## src/rtl/param_updown_counter_if.sv

```systemverilog
// Control and status bundle for param_updown_counter.
// The master drives the count controls; the slave (the counter) returns
// the registered count, the terminal-count flag and the overflow pulse.
interface param_updown_counter_if #(
  parameter int WIDTH = 8
) ();

  logic             en;
  logic             up_dn;
  logic             load;
  logic [WIDTH-1:0] d;
  logic [WIDTH-1:0] q;
  logic             tc;
  logic             ovf;

  modport master (
    output en, up_dn, load, d,
    input  q, tc, ovf
  );

  modport slave (
    input  en, up_dn, load, d,
    output q, tc, ovf
  );

endinterface

```

## src/rtl/param_updown_counter.sv

```systemverilog
// Parametrised synchronous up/down counter with a configurable modulus,
// wrap or saturate behaviour at the boundaries, clamped parallel load,
// a combinational terminal-count flag for cascading and a registered
// one-cycle overflow pulse.
// The reset input is active-low even though it is named reset.
module param_updown_counter #(
  parameter int               WIDTH    = 8,
  parameter logic [WIDTH-1:0] MAX_VAL  = '1,
  parameter bit               SATURATE = 1'b0
) (
  input  logic                         clk,
  input  logic                         reset,
  param_updown_counter_if.slave        bus
);

  localparam logic [WIDTH-1:0] ONE  = {{(WIDTH-1){1'b0}}, 1'b1};
  localparam logic [WIDTH-1:0] ZERO = '0;

  logic [WIDTH-1:0] count_q;
  logic [WIDTH-1:0] count_d;
  logic             ovf_q;
  logic             ovf_d;
  logic             atMax;
  logic             atZero;

  assign atMax  = (count_q == MAX_VAL);
  assign atZero = (count_q == ZERO);

  // Next count and overflow: load wins over counting, counting over hold.
  always_comb begin
    count_d = count_q;
    ovf_d   = 1'b0;
    if (bus.load) begin
      count_d = (bus.d > MAX_VAL) ? MAX_VAL : bus.d;
    end else if (bus.en) begin
      if (bus.up_dn) begin
        if (atMax) begin
          ovf_d   = 1'b1;
          count_d = SATURATE ? MAX_VAL : ZERO;
        end else begin
          count_d = count_q + ONE;
        end
      end else begin
        if (atZero) begin
          ovf_d   = 1'b1;
          count_d = SATURATE ? ZERO : MAX_VAL;
        end else begin
          count_d = count_q - ONE;
        end
      end
    end
  end

  // Count and overflow registers, cleared immediately while reset is low.
  always_ff @(posedge clk or negedge reset) begin
    if (!reset) begin
      count_q <= ZERO;
      ovf_q   <= 1'b0;
    end else begin
      count_q <= count_d;
      ovf_q   <= ovf_d;
    end
  end

  assign bus.q   = count_q;
  assign bus.ovf = ovf_q;
  assign bus.tc  = bus.en & ~bus.load &
                   ((bus.up_dn & atMax) | (~bus.up_dn & atZero));

endmodule

```

## src/flat_wrapper.sv

```systemverilog
// flat-port wrapper written by rule: the top's interface ports become plain ports
module param_updown_counter_flat 
#(
  parameter int               WIDTH    = 8,
  parameter logic [WIDTH-1:0] MAX_VAL  = '1,
  parameter bit               SATURATE = 1'b0
)
  (clk, reset, bus_en, bus_up_dn, bus_load, bus_d, bus_q, bus_tc, bus_ovf);
  param_updown_counter_if #(.WIDTH(WIDTH)) bus_i ();
  input  logic clk;
  input  logic reset;
  input wire logic [$bits(bus_i.en)-1:0] bus_en;
  input wire logic [$bits(bus_i.up_dn)-1:0] bus_up_dn;
  input wire logic [$bits(bus_i.load)-1:0] bus_load;
  input wire logic [$bits(bus_i.d)-1:0] bus_d;
  output wire logic [$bits(bus_i.q)-1:0] bus_q;
  output wire logic [$bits(bus_i.tc)-1:0] bus_tc;
  output wire logic [$bits(bus_i.ovf)-1:0] bus_ovf;
  assign bus_i.en = bus_en;
  assign bus_i.up_dn = bus_up_dn;
  assign bus_i.load = bus_load;
  assign bus_i.d = bus_d;
  assign bus_q = bus_i.q;
  assign bus_tc = bus_i.tc;
  assign bus_ovf = bus_i.ovf;
  param_updown_counter #(.WIDTH(WIDTH), .MAX_VAL(MAX_VAL), .SATURATE(SATURATE)) u_core (.clk(clk), .reset(reset), .bus(bus_i));
endmodule
```

## config.mk

```make
export PLATFORM = ihp-sg13g2
export DESIGN_NAME = param_updown_counter_flat
export DESIGN_NICKNAME = d
export VERILOG_FILES = /design/src/rtl/param_updown_counter_if.sv /design/src/rtl/param_updown_counter.sv /design/src/flat_wrapper.sv
export SDC_FILE = /design/constraint.sdc
export NUM_CORES = 1
export LEC_CHECK = 0
export BUFFER_PORTS_ARGS = -buffer_cell sg13g2_buf_4
export CORE_AREA = 35 35 98 101
export CTS_CLUSTER_DIAMETER = 40
export DETAILED_ROUTE_END_ITERATION = 12
export DIE_AREA = 0 0 133 136
export PLACE_DENSITY_LB_ADDON = 0.3
export SLEW_MARGIN = 20
export SYNTH_ARGS = -nofsm -noshare
export SYNTH_HDL_FRONTEND = slang
export SYNTH_SLANG_ARGS = --single-unit
```

## constraint.sdc

```tcl
create_clock -name clk -period 0.9 [get_ports clk]
set_input_delay 0.045 -clock clk [delete_from_list [all_inputs] [get_ports clk]]
set_output_delay 0.045 -clock clk [all_outputs]
set_load 0.02 [all_outputs]
```

==> metrics <==
Yosys cell types 27; syn_nets 79; core area 0.00380 mm^2; num rows 16; CP max stage delay 210 ps; outcome finished with violations; final core occ 39.9%; first-pass GRT wire length 4.11 mm; RSZ-0062 raised after global routing yes; Die Span Y 136 um; final setup violation count 7; CP Max Fanout 3; antenna-violating nets left 0; Die X 133 um; # clock sinks 9; Syn. warnings 1; Via Count 597; sequential-to-total area share from yosys stat 42.0%; initial antenna violation count 0; fmax 957 MHz; pwr/cell area 702 mW/mm^2; buffers added on ports 22; # IOs 23; critical-path cell list and4_1, nand3_1, a221oi_1, buf_4; CP Capture Type output pin; Yosys reg bits 9; grt ovf 0; Area Growth Syn to Fin 44.4%; worst hold margin 47.1 ps; CTS clk-pin slew, worst paths 60 ps; vias in the first global route 607; Mean Syn Cell Area 15.9 um^2; Final GP Congestion 0.485; Max-Cap Viols 0; fin crit share 116%; DR WL/cell 25.9 um; count of pins over their slew limit 0; initial core utilization 27.6%; Post-Syn Instances 66; vias per inst 5.69; Filler cells 250; Leak Pwr 151 nW; HPWL Detailed 2.31 mm; peak supply drop 8410 uV; H-tree levels 1; Clock Latency Late Sink 160 ps; Buf/Inv on CP 1; Layout Cells excl Fill 105; Max-Slew Margin vs Limit 92.7%; Hold Fails Final Rpt 0; commonest non-fill, non-tap cell in the layout buf_4; post-placement cell area 0.00144 mm^2; most frequent cells in the layout buf_4, buf_1, o21ai_1; Worst Slack Setup Final -145 ps; max-fanout violation count 0; Clock Skew 1.91 ps; largest net degree at the start of global routing 9; die area 0.0181 mm^2; GRT Overall Usage 2.13%; Tmin final 1050 ps; mapped cell area 0.00105 mm^2; Worst EP required 850 ps; slowest cell on the critical path a221oi_1; Final Net Count 119; final instance area 0.00152 mm^2; initial DRC count 23; root buffer cell buf_2; 1st-pass router iterations 4; drc violations 0; # diodes 0; Tapcells 0; Post-Route WL 2.72 mm; CP top delay family simple AND/OR/NAND/NOR gates; Hold Crit Class in2reg; failing checks negative setup slack; Critical Path AT 1000 ps; Max clock buf depth 2; Num CTS Buffers 3; worst-margin pin slew 184 ps; ratio of cells with drive above 1 in the final layout 31.4%; Placed Cells 98; CP Launch Type flop; hold buffers post-CTS 0; CTS tree built; Crit Path Category reg2out
power by group:
| group | switching, W | internal [W] | total [W] |
|---|---|---|---|
| sequential | 0.0000301 | 0.000597 | 0.000627 |
| clock | 0.0000886 | 0.0000696 | 0.000158 |
| combinational | 0.000131 | 0.000149 | 0.000280 |
| total | 0.000250 | 0.000815 | 0.00107 |
sequential cells by signal, summed over array words and instances (netlist names):
signal,count
u_core.bus.q,8
u_core.bus.ovf,1
cells in the mapped netlist, drive strengths merged:
cell type / count / area [um^2]
nor2: 1 / 7.26
a21oi: 1 / 9.07
nand2: 6 / 43.5
nand3: 5 / 45.4
or4: 1 / 14.5
a22oi: 2 / 21.7
nor4: 2 / 21.8
dfrbpq: 9 / 441
nor2b: 2 / 18.1
nor3: 2 / 18.1
and3: 2 / 25.4
and2: 1 / 9.07
nand3b: 1 / 12.7
buf: 4 / 47.2
a21o: 3 / 38.1
a221oi: 1 / 14.5
nand4: 3 / 32.7
xor2: 4 / 58.1
mux2: 1 / 18.1
and4: 1 / 14.5
o21ai: 7 / 63.5
or3: 1 / 12.7
or2: 1 / 9.07
xnor2: 3 / 43.5
inv: 2 / 10.9
timing repair:
item / 4_1_cts / 5_1_grt
endpoints found under the setup margin: 5 / 8
setup buffers: 11 / 1
pin swaps: 3 / 3
gates resized for setup: 2 / 2
cell type report:
class | instances | area, um^2 | share of cell area (%)
flip-flops and latches | 9 | 446 | 29.4
clock inverters | 1 | 5.44 | 0.359
clock buffers | 3 | 27.2 | 1.79
multi-input cells | 51 | 562 | 37.1
inverters | 2 | 10.9 | 0.718
repair buffers | 39 | 464 | 30.6
worst register-to-register path, stage delays in order, from the launching register on:
cell and delay, ps:
dfrbpq_2 200, nor4_2 150, nand3b_1 130, buf_1 110, buf_8 90, a21o_1 110, nand3_1 30
stage by stage:
stage / setup WS, ps / TNS (ps) / total power, W
3_5_place_dp: 0.392 / 0 / 0.000913
5_1_grt: -246 / -857 / 0.00112
2_1_floorplan: -261 / -349 / 0.000772
6_report: -145 / -247 / 0.00107
3_3_place_gp: 20.4 / 0 / 0.000909
4_1_cts: -171 / -397 / 0.00107
kinds of logic after synthesis:
family / Yosys count / synth area share, %
AND/OR/NAND/NOR: 29 / 27.1
multiplexers: 1 / 1.73
flip-flops: 9 / 42.0
XOR/XNOR: 7 / 9.67
buffers and inverters: 6 / 5.53
AO/OA/AOI/OAI: 14 / 14.0
final timing paths:
check	startpoint	endpoint	slack, ps	cells past startpoint
max	u_core.bus.q[2]	bus_tc	-150	4
min	bus_d[0]	u_core.bus.q[0]	50	3
max reg2reg	u_core.bus.q[1]	u_core.bus.q[7]	-30	6
min reg2reg	u_core.bus.q[5]	u_core.bus.q[5]	370	2
max in group asynchronous	reset	u_core.bus.q[1]	590	2
min in group asynchronous	reset	u_core.bus.ovf	70	1
routing by layer:
layer / up-vias / GRT usage (%) / wire length [um]
Metal5: - / 0 / 0
Metal4: 0 / 0 / 42
Metal3: 9 / 3.26 / 1100
Metal2: 263 / 5.53 / 1580
Metal1: 325 / - / -
(Power assumes the default switching activity.)
